### src/rtl/signed_seq_adder_pkg.sv
// Shared state encoding, BCD digit count and saturation limits
// for signed_seq_adder and its converter.
package signed_seq_adder_pkg;

    typedef enum logic [1:0] {
        S_IDLE,
        S_ADD,
        S_FIX,
        S_CONV
    } state_t;

    function automatic int bcd_digits(input int w);
        return (w * 301) / 1000 + 1;
    endfunction

    function automatic logic [31:0] sat_smax(input int w);
        return (32'd1 << (w - 1)) - 32'd1;
    endfunction

    function automatic logic [31:0] sat_smin(input int w);
        return 32'd1 << (w - 1);
    endfunction

    function automatic logic [31:0] sat_umax(input int w);
        return 32'hFFFF_FFFF >> (32 - w);
    endfunction

endpackage

### src/rtl/signed_seq_adder_bin2bcd_seq.sv
// Iterative shift-add-3 binary to BCD converter, one bit per cycle.
// done strobes during the final step; bcd holds until the next result.
module bin2bcd_seq
    import signed_seq_adder_pkg::*;
#(
    parameter int WIDTH  = 4,
    parameter int DIGITS = bcd_digits(WIDTH)
) (
    input  logic                clk,
    input  logic                rst_n,
    input  logic                load,
    input  logic [WIDTH-1:0]    bin,
    output logic                busy,
    output logic                done,
    output logic [4*DIGITS-1:0] bcd
);

    localparam int CW = $clog2(WIDTH + 1);

    logic [WIDTH-1:0]    sh;
    logic [4*DIGITS-1:0] acc;
    logic [4*DIGITS-1:0] adj;
    logic [4*DIGITS-1:0] acc_n;
    logic [CW-1:0]       cnt;

    assign busy = (cnt != '0);
    assign done = (cnt == CW'(1));

    always_comb begin
        adj = acc;
        for (int i = 0; i < DIGITS; i++) begin
            if (acc[4*i +: 4] >= 4'd5)
                adj[4*i +: 4] = acc[4*i +: 4] + 4'd3;
        end
        acc_n = {adj[4*DIGITS-2:0], sh[WIDTH-1]};
    end

    always_ff @(posedge clk or negedge rst_n) begin
        if (!rst_n) begin
            sh  <= '0;
            acc <= '0;
            cnt <= '0;
            bcd <= '0;
        end else if (load) begin
            sh  <= bin;
            acc <= '0;
            cnt <= CW'(WIDTH);
        end else if (busy) begin
            sh  <= sh << 1;
            acc <= acc_n;
            cnt <= cnt - CW'(1);
            if (done)
                bcd <= acc_n;
        end
    end

endmodule

### src/rtl/signed_seq_adder.sv
// Sequential carry-iteration adder with sign/magnitude BCD output.
// Define SIGNED_SEQ_ADDER_SAT_EN to clamp the sum on overflow.
module signed_seq_adder
    import signed_seq_adder_pkg::*;
#(
    parameter  int WIDTH  = 4,
    localparam int DIGITS = bcd_digits(WIDTH)
) (
    input  logic                clk,
    input  logic                rst_n,
    input  logic [WIDTH-1:0]    x,
    input  logic [WIDTH-1:0]    y,
    input  logic                mode,
    input  logic                start,
    output logic                busy,
    output logic                done,
    output logic [WIDTH-1:0]    sum,
    output logic                ovf,
    output logic                neg,
    output logic [4*DIGITS-1:0] bcd
);

`ifdef SIGNED_SEQ_ADDER_SAT_EN
    localparam logic [WIDTH-1:0] SMAX = WIDTH'(sat_smax(WIDTH));
    localparam logic [WIDTH-1:0] SMIN = WIDTH'(sat_smin(WIDTH));
    localparam logic [WIDTH-1:0] UMAX = WIDTH'(sat_umax(WIDTH));
`endif

    state_t           state;
    state_t           nxt;
    logic [WIDTH-1:0] a;
    logic [WIDTH-1:0] b;
    logic [WIDTH-1:0] carry;
    logic             x_msb;
    logic             y_msb;
    logic             md;
    logic             cout;
    logic [WIDTH-1:0] fix_sum;
    logic [WIDTH-1:0] mag;
    logic             fix_ovf;
    logic             fix_neg;
    logic [WIDTH-1:0] pend_sum;
    logic             pend_ovf;
    logic             pend_neg;
    logic             load;
    logic             conv_busy;
    logic             conv_done;

    assign carry = a & b;
    assign busy  = (state != S_IDLE) | conv_busy;

    always_ff @(posedge clk or negedge rst_n) begin
        if (!rst_n)
            state <= S_IDLE;
        else
            state <= nxt;
    end

    always_comb begin
        nxt  = state;
        load = 1'b0;
        unique case (state)
            S_IDLE: if (start) nxt = S_ADD;
            S_ADD:  if (b == '0) nxt = S_FIX;
            S_FIX: begin
                load = 1'b1;
                nxt  = S_CONV;
            end
            S_CONV: if (conv_done) nxt = S_IDLE;
            default: nxt = S_IDLE;
        endcase
    end

    // Signed overflow: like-signed operands giving an opposite-signed sum.
    always_comb begin
        fix_ovf = md ? ((x_msb == y_msb) && (a[WIDTH-1] != x_msb))
                     : cout;
        fix_sum = a;
`ifdef SIGNED_SEQ_ADDER_SAT_EN
        if (fix_ovf)
            fix_sum = md ? (x_msb ? SMIN : SMAX) : UMAX;
`endif
        fix_neg = md & fix_sum[WIDTH-1];
        mag     = fix_neg ? -fix_sum : fix_sum;
    end

    always_ff @(posedge clk or negedge rst_n) begin
        if (!rst_n) begin
            a        <= '0;
            b        <= '0;
            x_msb    <= 1'b0;
            y_msb    <= 1'b0;
            md       <= 1'b0;
            cout     <= 1'b0;
            pend_sum <= '0;
            pend_ovf <= 1'b0;
            pend_neg <= 1'b0;
        end else begin
            unique case (state)
                S_IDLE: if (start) begin
                    a     <= x;
                    b     <= y;
                    x_msb <= x[WIDTH-1];
                    y_msb <= y[WIDTH-1];
                    md    <= mode;
                    cout  <= 1'b0;
                end
                S_ADD: if (b != '0) begin
                    a    <= a ^ b;
                    b    <= carry << 1;
                    cout <= cout | carry[WIDTH-1];
                end
                S_FIX: begin
                    pend_sum <= fix_sum;
                    pend_ovf <= fix_ovf;
                    pend_neg <= fix_neg;
                end
                default: ;
            endcase
        end
    end

    always_ff @(posedge clk or negedge rst_n) begin
        if (!rst_n) begin
            done <= 1'b0;
            sum  <= '0;
            ovf  <= 1'b0;
            neg  <= 1'b0;
        end else begin
            done <= conv_done;
            if (conv_done) begin
                sum <= pend_sum;
                ovf <= pend_ovf;
                neg <= pend_neg;
            end
        end
    end

    bin2bcd_seq #(
        .WIDTH  (WIDTH),
        .DIGITS (DIGITS)
    ) u_conv (
        .clk   (clk),
        .rst_n (rst_n),
        .load  (load),
        .bin   (mag),
        .busy  (conv_busy),
        .done  (conv_done),
        .bcd   (bcd)
    );

endmodule

### config.mk
export PLATFORM = asap7
export DESIGN_NAME = signed_seq_adder
export DESIGN_NICKNAME = d
export VERILOG_FILES = /design/src/rtl/signed_seq_adder_pkg.sv /design/src/rtl/signed_seq_adder_bin2bcd_seq.sv /design/src/rtl/signed_seq_adder.sv
export SDC_FILE = /design/constraint.sdc
export NUM_CORES = 1
export LEC_CHECK = 0
export ABC_AREA = 1
export BUFFER_PORTS_ARGS = -buffer_cell BUFx2_ASAP7_75t_R
export CAP_MARGIN = 40
export CORE_MARGIN = 1
export CORE_UTILIZATION = 51
export CORNER = TC
export DETAILED_ROUTE_END_ITERATION = 8
export GPL_TIMING_DRIVEN = 0
export PLACE_DENSITY = 0.72
export SETUP_SLACK_MARGIN = 2.0
export SLEW_MARGIN = 20
export SYNTH_ARGS = -nofsm -noshare
export SYNTH_HDL_FRONTEND = slang
export SYNTH_SLANG_ARGS = --single-unit
### constraint.sdc
# times in ps, capacitances in fF
create_clock -name clk -period 245 [get_ports clk]
set_input_delay 49 -clock clk [delete_from_list [all_inputs] [get_ports clk]]
set_output_delay 49 -clock clk [all_outputs]
set_load 2 [all_outputs]
==> summary.md, run 1 <==
| Metric | Value |
|---|---|
| Cell count after synthesis | 283 |
| Max IR drop VDD | 6880 uV |
| Failing checks | negative setup slack |
| # H-tree levels | 2 |
| Crit path max fanout | 9 |
| CP startpoint | state[0]$_DFFE_PN0P_ |
| Area occupied by multi-input gates | 19.1 sq um |
| WL final | 666 um |
| Ys Warns | 1 |
| Worst r2r dst | a[1]$_DFFE_PN0P_ |
| Post-synth top area share | 0.460 |
| Top Ports | 28 |
| Nets | 404 |
| Area post-placement | 47.2 sq um |
| Seq cells post-synth | 50 |
| Max-slew violations | 0 |
| Mapped cell area | 41.2 sq um |
| Routed Antenna Nets | 0 |
| Fmax | 3760 MHz |
| Total grt overflow | 0 |
| Setup crit end | a[1]$_DFFE_PN0P_ |
| Setup CP Type | flop to flop |
| Via count | 2685 |
| Max cap viols | 0 |
| Post-route insts no fill | 457 |
| GR Layer Usage M4 | 0.0185 |
| Ys flop type | DFFASRHQNx1 |
| Avg Synthesized Cell Area | 0.146 sq um |
| Arr. time, crit path | 306 ps |
| Busiest grt layer | M2 |
| HPWL after DPL | 478 um |
| Post-synth ARST share | 1.00 |
| Largest net degree at the start of global routing | 51 |
| Critical Path End Type | flop |
| Initial Util | 0.535 |
| RSZ-0062 raised after global routing | yes |
| Outcome | finished, violations left |
| FF/Latch Area | 19.0 sq um |
| Clock Latency Late Sink | 58 ps |
| DRC errors left | 0 |
| Max Root-Sink Buffers | 2 |
| Die area | 121 sq um |
| Largest cells by area after synthesis | DFFASRHQNx1 (46%), NAND2x1 (8.5%), OAI21x1 (6.2%) |
| DRT Pass-1 Iters | 3 |
| Pwr Density | 29000 nW/um^2 |
| Distinct cell type count after synthesis | 33 |
| Routing usage on M2 | 0.160 |
| Hold WS | 4.87 ps |
| Share of cells above drive strength 1 | 0.282 |
| FP Rows | 32 |
| Area Overhead vs Synth | 24.1% |
| Final setup margin | -20.9 ps |
| Minimum clock period | 266 ps |
| Placed Cells | 423 |
| Lkg Pwr | 0.0347 uW |
| Most frequent cell after synthesis | DFFASRHQNx1 |
| Worst EP required | 285 ps |
| Final-report hold violation count | 0 |
| First-pass GRT wire length | 1110 um |
| R2R Setup Slk | -21 ps |
| Worst hold-check path type | input port to flop |
| Vias in the first global route | 2504 |
| Worst R2R Start | state[0]$_DFFE_PN0P_ |
| Slew at the pin closest to its max-slew limit | 221 ps |
| Filler cell count | 424 |
| Most common library cells after synthesis | DFFASRHQNx1 (50), INVx1 (44), NAND2x1 (40) |
| Core area | 77.0 sq um |
| Critical path startpoint category | flop |
| WL/cell | 1.46 um |
| Initial DRC Count | 45 |
| CTS tree | done |
| Cell taking the most area after synthesis | DFFASRHQNx1 |
| Clock sink total | 50 |
| Die Height | 11.0 um |
| Rel. slew slack | 0.309 |
| CTS Buf Count | 5 |
| Worst-path clk slew | 46 ps |
| # diodes | 0 |
| Post-route cell area | 51.2 sq um |
| M3 Resource Use GR | 0.139 |
| DR vias/cell | 5.88 |
| Worst Clk Skew | 7.14 ps |
| Root Buffer | BUFx2 |
| R2R depth | 8 |
| Util after Layout | 0.665 |
| Global-route usage over all layers | 0.0686 |
| Sequential area share after synthesis | 0.460 |
| Port bufs | 27 |
| Die W | 11.0 um |
| Placer Congestion | 0.518 |
| Finish-stage setup viols | 22 |
| Fin crit share | 1.09 |
layer usage:
layer  wire, um  share of wire
M7            0              0
M6            0              0
M5           18          0.027
M4           45          0.068
M3          330           0.50
M2          272           0.41
registers in the layout, indices dropped and copies added, names as in the netlist, 3 cells and up:
name / count
u_conv.bcd: 8
u_conv.acc: 8
sum: 4
a: 4
u_conv.cnt: 3
u_conv.sh: 4
pend_sum: 4
b: 4
cell usage in the layout, fill, tap and decap left out, drive strengths merged:
cell type / instances
AND2: 8
AND3: 7
AO21: 16
AO22: 1
AOI21: 13
AOI211: 1
AOI22: 3
BUF: 67
DFFASRHQN: 50
INV: 52
NAND2: 43
NAND3: 6
NOR2: 27
NOR3: 4
OA21: 3
OAI21: 22
OAI22: 5
OR3: 3
OR4: 2
TIEHI: 50
XNOR2: 6
XOR2: 4
what timing repair did:
| action | 4_1_cts | 5_1_grt |
|---|---|---|
| setup buffers | 14 | 9 |
| setup endpoints to repair | 20 | 30 |
| hold buffers | 0 | 2 |
| endpoints found under the hold margin | 0 | 2 |
| cloned | 0 | 1 |
| resized for setup | 21 | 7 |
| pin swaps | 9 | 7 |
report_power, final:
part	total [uW]	switching (uW)	internal [uW]
clock network	106	77.7	28.7
logic	910	508	403
registers	466	79.7	386
total	1480	665	818
critical path, cell delays in order (launching register included):
cell	delay, ps
DFFASRHQNx1	68
BUFx6f	23
BUFx3	25
AND3x2	35
BUFx12f	22
INVx8	11
OAI21x1	27
NAND2x1	19
NAND2x1	13
kinds of logic after synthesis:
group,after synthesis,share of synthesized area
simple gates,100,0.238
compound gates,64,0.176
buf+inv,58,0.0860
flops,50,0.460
xor+xnor,10,0.0389
other cells,1,0.00106
stage by stage:
stage,setup TNS (ps),worst slack [ps],power [uW]
final,-205,-20.9,1480
after floorplan,0,16.5,1140
after global routing,-426,-28.0,1540
after detailed placement,-4.28,-1.53,1250
after CTS,-163,-19.2,1440
after global placement,-1.09,-0.857,1240
worst min-delay path by stage:
stage                startpoint           endpoint  slack [ps]  cells past startpoint
2_1_floorplan             rst_n   a[0]$_DFFE_PN0P_          28                      0
3_3_place_gp   cout$_DFFE_PN0P_   cout$_DFFE_PN0P_          57                      1
4_1_cts                    y[0]   b[0]$_DFFE_PN0P_         0.2                      3
5_1_grt                    x[3]  x_msb$_DFFE_PN0P_           2                      2
6_report                   x[3]  x_msb$_DFFE_PN0P_           5                      2
3_5_place_dp   cout$_DFFE_PN0P_   cout$_DFFE_PN0P_          58                      1
final cells by class:
cell class	instances	share of cell area
sequential	50	0.370
clock inverter	2	0.00313
tie	50	0.0427
buffer	8	0.0231
timing repair buffer	53	0.0901
multi-input combinational	174	0.374
tap	64	0.0365
clock buffer	6	0.00855
inverter	50	0.0513
No activity file was read; power rests on OpenSTA's default activity.
==> run 2, diff against run 1 <==
- MAX_ROUTING_LAYER: not set -> M5
==> run 2 against run 1 <==
Compared with the run above:
- the flow still finishes with violations (negative setup slack)
- maximum frequency shrank 0.23%
- critical endpoint unchanged
- worst hold slack is essentially flat
- clock skew shrank 0.82 ps
- power about the same
==> summary.md, run 2 (synthesis results as in run 1) <==
| Metric | Value |
|---|---|
| Internal | 818 uW |
| CP startpoint | state[0]$_DFFE_PN0P_ |
| Fmax | 3750 MHz |
| Clock Latency Late Sink | 58 ps |
| Biggest regs | u_conv.acc x8, u_conv.bcd x8 |
| Outcome | finished, violations left |
| Die W | 11.0 um |
| Switching share of total power | 0.448 |
| Placed Cells | 423 |
| Max cap viols | 0 |
| FP Rows | 32 |
| Lkg Pwr | 0.0347 uW |
| Critical path startpoint category | flop |
| R2R Setup Slk | -22 ps |
| Most frequent cells in the layout | DFFASRHQNx1 (50), TIEHIx1 (50), INVx1 (43) |
| Max IR drop VDD | 6880 uV |
| Vias in the first global route | 2500 |
| Hold WS | 4.85 ps |
| Final setup margin | -21.5 ps |
| Worst hold-check path type | input port to flop |
| DR vias/cell | 5.84 |
| Finish-stage setup viols | 21 |
| DRT Pass-1 Iters | 3 |
| Initial Util | 0.535 |
| Filler cell count | 424 |
| Worst EP required | 285 ps |
| Via count | 2668 |
| Setup CP Type | flop to flop |
| Largest net degree at the start of global routing | 51 |
| HPWL after DPL | 478 um |
| Clock sink total | 50 |
| Slew at the pin closest to its max-slew limit | 220 ps |
| Global-route usage over all layers | 0.0895 |
| # diodes | 0 |
| Die Height | 11.0 um |
| Rel. slew slack | 0.311 |
| Area Overhead vs Synth | 24.1% |
| Total grt overflow | 0 |
| CTS Buf Count | 5 |
| Placer Congestion | 0.570 |
| Minimum clock period | 267 ps |
| First-pass GRT wire length | 1100 um |
| Post-route insts no fill | 457 |
| WL/cell | 1.46 um |
| Root Buffer | BUFx2 |
| DRC errors left | 0 |
| Nets | 404 |
| WL final | 669 um |
| Psw | 665 uW |
| CTS tree | done |
| RSZ-0062 raised after global routing | yes |
| Worst-path clk slew | 47 ps |
| Crit path max fanout | 9 |
| Top Ports | 28 |
| Hold path start | x[3] |
| Routed Antenna Nets | 0 |
| Reg power frac | 0.314 |
| Final-report hold violation count | 0 |
| Comb pwr share | 0.614 |
| Worst Clk Skew | 6.33 ps |
| Clock power frac | 0.072 |
| Share of cells above drive strength 1 | 0.282 |
| # H-tree levels | 2 |
| Failing checks | negative setup slack |
| Worst slack at placement | -1.58 ps |
| Max-slew violations | 0 |
| Worst R2R Start | state[0]$_DFFE_PN0P_ |
| Core area | 77.0 sq um |
| Util after Layout | 0.665 |
| Critical Path End Type | flop |
| Arr. time, crit path | 307 ps |
| Fin crit share | 1.09 |
| Port bufs | 27 |
| Initial DRC Count | 48 |
| Die area | 121 sq um |
| Pwr Density | 29000 nW/um^2 |
| Max Root-Sink Buffers | 2 |
-- run 2: cell type report --
class	count	area [sq um]	area share
sequential	50	19.0	0.370
tap	64	1.87	0.0365
tie	50	2.19	0.0427
clock inverter	2	0.160	0.00313
clock buffer	6	0.437	0.00855
inverter	50	2.62	0.0513
buffer	8	1.18	0.0231
multi-input combinational	174	19.1	0.374
timing repair buffer	53	4.61	0.0901
-- run 2: repair_timing --
item                                    4_1_cts  5_1_grt
endpoints found under the setup margin       20       30
hold buffers                                  0        2
gates resized for setup                      21        7
setup buffers                                14        9
pin swaps                                     9        7
endpoints found under the hold margin         0        2
gates cloned                                  0        1
-- run 2: layer usage --
layer	track usage	vias to the layer above	wire length (um)
M4	0.0162	17	46
M7	-	-	0
M6	-	0	0
M5	0.0195	0	19
M1	-	1055	-
M2	0.162	1481	271
M3	0.138	115	332
-- run 2: stage by stage --
| step | cell area, sq um | setup TNS [ps] | power (uW) |
|---|---|---|---|
| 6_report | 51.2 | -220 | 1480 |
| 5_1_grt | 51.2 | -428 | 1540 |
| 4_1_cts | 49.8 | -165 | 1440 |
| 3_5_place_dp | 47.2 | -4.45 | 1250 |
| 3_3_place_gp | 47.2 | -1.20 | 1240 |
| 2_1_floorplan | 43.4 | 0 | 1140 |
-- run 2: worst paths after layout --
check                                            end  cells past startpoint
max in group asynchronous    pend_sum[2]$_DFFE_PN0P_                      1
hold / removal                     x_msb$_DFFE_PN0P_                      2
hold reg to reg                     cout$_DFFE_PN0P_                      1
setup / recovery                    a[1]$_DFFE_PN0P_                      8
setup reg to reg                    a[1]$_DFFE_PN0P_                      8
min in group asynchronous  u_conv.acc[3]$_DFFE_PN0P_                      1
-- run 2: power groups by stage --
stage / registers (uW) / logic [uW] / clock network (uW)
floorplan: 469 / 672 / 0
global placement: 477 / 767 / 0
detailed placement: 479 / 775 / 0
CTS: 467 / 863 / 108
global route: 474 / 953 / 113
finish: 466 / 910 / 107
-- run 2: critical path, cell delays in order (launching register included) --
cell	delay, ps
DFFASRHQNx1	68
BUFx6f	23
BUFx3	25
AND3x2	35
BUFx12f	22
INVx8	11
OAI21x1	27
NAND2x1	19
NAND2x1	13
==> run 3, diff against run 2 <==
- CELL_PAD_IN_SITES_DETAIL_PLACEMENT: not set -> 1
- CELL_PAD_IN_SITES_GLOBAL_PLACEMENT: not set -> 1
- CORE_UTILIZATION: 51 -> 49
- PLACE_DENSITY: 0.72 -> not set
- PLACE_DENSITY_LB_ADDON: not set -> 0.1
==> run 3 against run 2 <==
Compared with the run above:
- the flow still finishes with violations (negative setup slack)
- utilization shrank 2.4 points
- power grew 3.3%
- sequential share of layout area down 0.67 points
- wire length is 12% higher
- critical path depth fell by 4
- sequential power about the same
- worst hold slack worse by 2.3 ps
- register-to-register slack better by 12 ps
- largest cell class unchanged
- largest power group unchanged
==> summary.md, run 3 (synthesis results as in run 1) <==
| Metric | Value |
|---|---|
| Fmax | 3790 MHz |
| Minimum clock period | 264 ps |
| Max-slew violations | 0 |
| DRT Pass-1 Iters | 3 |
| Internal | 851 uW |
| Max IR drop VDD | 6980 uV |
| First-pass GRT wire length | 1240 um |
| DR vias/cell | 5.88 |
| HPWL after DPL | 523 um |
| Top Ports | 28 |
| Initial Util | 0.507 |
| # diodes | 0 |
| Max incr delay on CP | 67 ps |
| Filler cell count | 623 |
| CTS Buf Count | 5 |
| Reg power frac | 0.305 |
| Most frequent cells in the layout | DFFASRHQNx1 (50), TIEHIx1 (50), INVx1 (41) |
| Placed Cells | 425 |
| Post-route insts no fill | 462 |
| Worst r2r dst | b[0]$_DFFE_PN0P_ |
| FP Rows | 33 |
| Die W | 11.2 um |
| Setup CP Type | flop to output pin |
| Placer Congestion | 0.575 |
| Die area | 125 sq um |
| Initial DRC Count | 56 |
| Fin crit share | 1.08 |
| Switching share of total power | 0.445 |
| Util after Layout | 0.641 |
| Via count | 2718 |
| Setup crit end | busy |
| CP cell instances | BUFx6f -> INVx8 -> OR4x1 -> BUFx3 |
| Biggest regs | u_conv.acc x8, u_conv.bcd x8 |
| Global-route usage over all layers | 0.0992 |
| Arr. time, crit path | 215 ps |
| Worst hold-check path type | input port to flop |
| Max cap viols | 0 |
| Share of cells above drive strength 1 | 0.295 |
| CTS tree | done |
| Psw | 681 uW |
| Outcome | finished, violations left |
| Port bufs | 27 |
| Worst R2R Start | state[0]$_DFFE_PN0P_ |
| Critical Path End Type | output pin |
| Total grt overflow | 0 |
| Slowest CP cell | DFFASRHQNx1 |
| Clock Latency Late Sink | 58 ps |
| Worst slack at placement | -3.45 ps |
| Worst-path clk slew | 44 ps |
| Final setup margin | -18.9 ps |
| RSZ-0062 raised after global routing | yes |
| Failing checks | negative setup slack |
| Comb pwr share | 0.622 |
| Routed Antenna Nets | 0 |
| Core area | 81.3 sq um |
| Rel. slew slack | 0.298 |
| Crit path max fanout | 2 |
| Largest net degree at the start of global routing | 51 |
| Slew at the pin closest to its max-slew limit | 225 ps |
| Pwr Density | 29400 nW/um^2 |
| # H-tree levels | 2 |
| Clock power frac | 0.073 |
| Clock sink total | 50 |
| DRC errors left | 0 |
| WL/cell | 1.61 um |
| Vias in the first global route | 2716 |
| Area Overhead vs Synth | 26.4% |
| Worst Clk Skew | 6.94 ps |
| R2R depth | 7 |
| Lkg Pwr | 0.0365 uW |
| Root Buffer | BUFx2 |
| Final-report hold violation count | 0 |
| Max Root-Sink Buffers | 2 |
| Finish-stage setup viols | 11 |
| Worst EP required | 196 ps |
| Critical path startpoint category | flop |
| CP startpoint | state[0]$_DFFE_PN0P_ |
| R2R Setup Slk | -10 ps |
| Die Height | 11.2 um |
| Nets | 408 |
| WL final | 746 um |
==> run 3: cell types whose count changed in the layout (fill, tap and decap cells not counted), moves of 2 or more <==
cell / previous run / this run
BUFx3: 18 / 23
INVx1: 43 / 41
INVx2: 1 / 3
BUFx2: 35 / 32
==> run 3: area by class of cell <==
type	instances	area [sq um]	share of cell area
inverter	50	2.70	0.0518
clock inverter	1	0.0729	0.00140
multi-input combinational	174	19.4	0.372
buffer	8	1.12	0.0215
tie	50	2.19	0.0420
timing repair buffer	57	5.25	0.101
tap	66	1.92	0.0369
sequential	50	19.0	0.364
clock buffer	6	0.539	0.0104
==> run 3: power by group through the flow <==
| stage | sequential, uW | clock (uW) | combinational [uW] |
|---|---|---|---|
| 6_report | 468 | 112 | 953 |
| 5_1_grt | 476 | 119 | 1000 |
| 3_3_place_gp | 477 | 0 | 771 |
| 3_5_place_dp | 479 | 0 | 781 |
| 2_1_floorplan | 469 | 0 | 672 |
| 4_1_cts | 468 | 114 | 865 |
==> run 3: stage by stage <==
step / power, uW / hold WS (ps) / TNS [ps] / area, sq um
after CTS: 1450 / 1.02 / -132 / 49.7
after global routing: 1600 / 0.360 / -208 / 52.1
after global placement: 1250 / 57.1 / -5.62 / 47.3
final: 1530 / 2.58 / -63.9 / 52.1
after detailed placement: 1260 / 58.4 / -7.26 / 47.3
after floorplan: 1140 / 27.8 / 0 / 43.4
==> run 3: worst max-delay path: cells and delay by family (launching register included) <==
family                 cells  cell delay [ps]
buffers and inverters      3               53
AND/OR/NAND/NOR            1               38
flip-flops                 1               67
==> run 3: timing repair <==
action,4_1_cts,5_1_grt
pin swaps,11,16
gates cloned,0,1
hold buffers,0,0
setup buffers,13,16
endpoints found under the setup margin,16,28
gates resized for setup,16,20
==> run 3: how the worst min path moves through the flow <==
stage	from	endpoint	slack [ps]	depth (start not counted)
6_report	y[0]	b[0]$_DFFE_PN0P_	3	3
5_1_grt	mode	md$_DFFE_PN0P_	0.4	2
3_3_place_gp	cout$_DFFE_PN0P_	cout$_DFFE_PN0P_	57	1
4_1_cts	y[0]	b[0]$_DFFE_PN0P_	1	3
3_5_place_dp	cout$_DFFE_PN0P_	cout$_DFFE_PN0P_	58	1
2_1_floorplan	rst_n	a[0]$_DFFE_PN0P_	28	0
==> run 3: routing by layer <==
layer  global-route usage  share of wire  wire length (um)  vias to the layer above
M7                      -              0                 0                        -
M3                  0.157           0.50               376                      101
M5                 0.0189          0.027                20                        0
M4                 0.0172          0.050                37                       21
M2                  0.178           0.42               312                     1534
M1                      -              -                 -                     1062
M6                      -              0                 0                        0
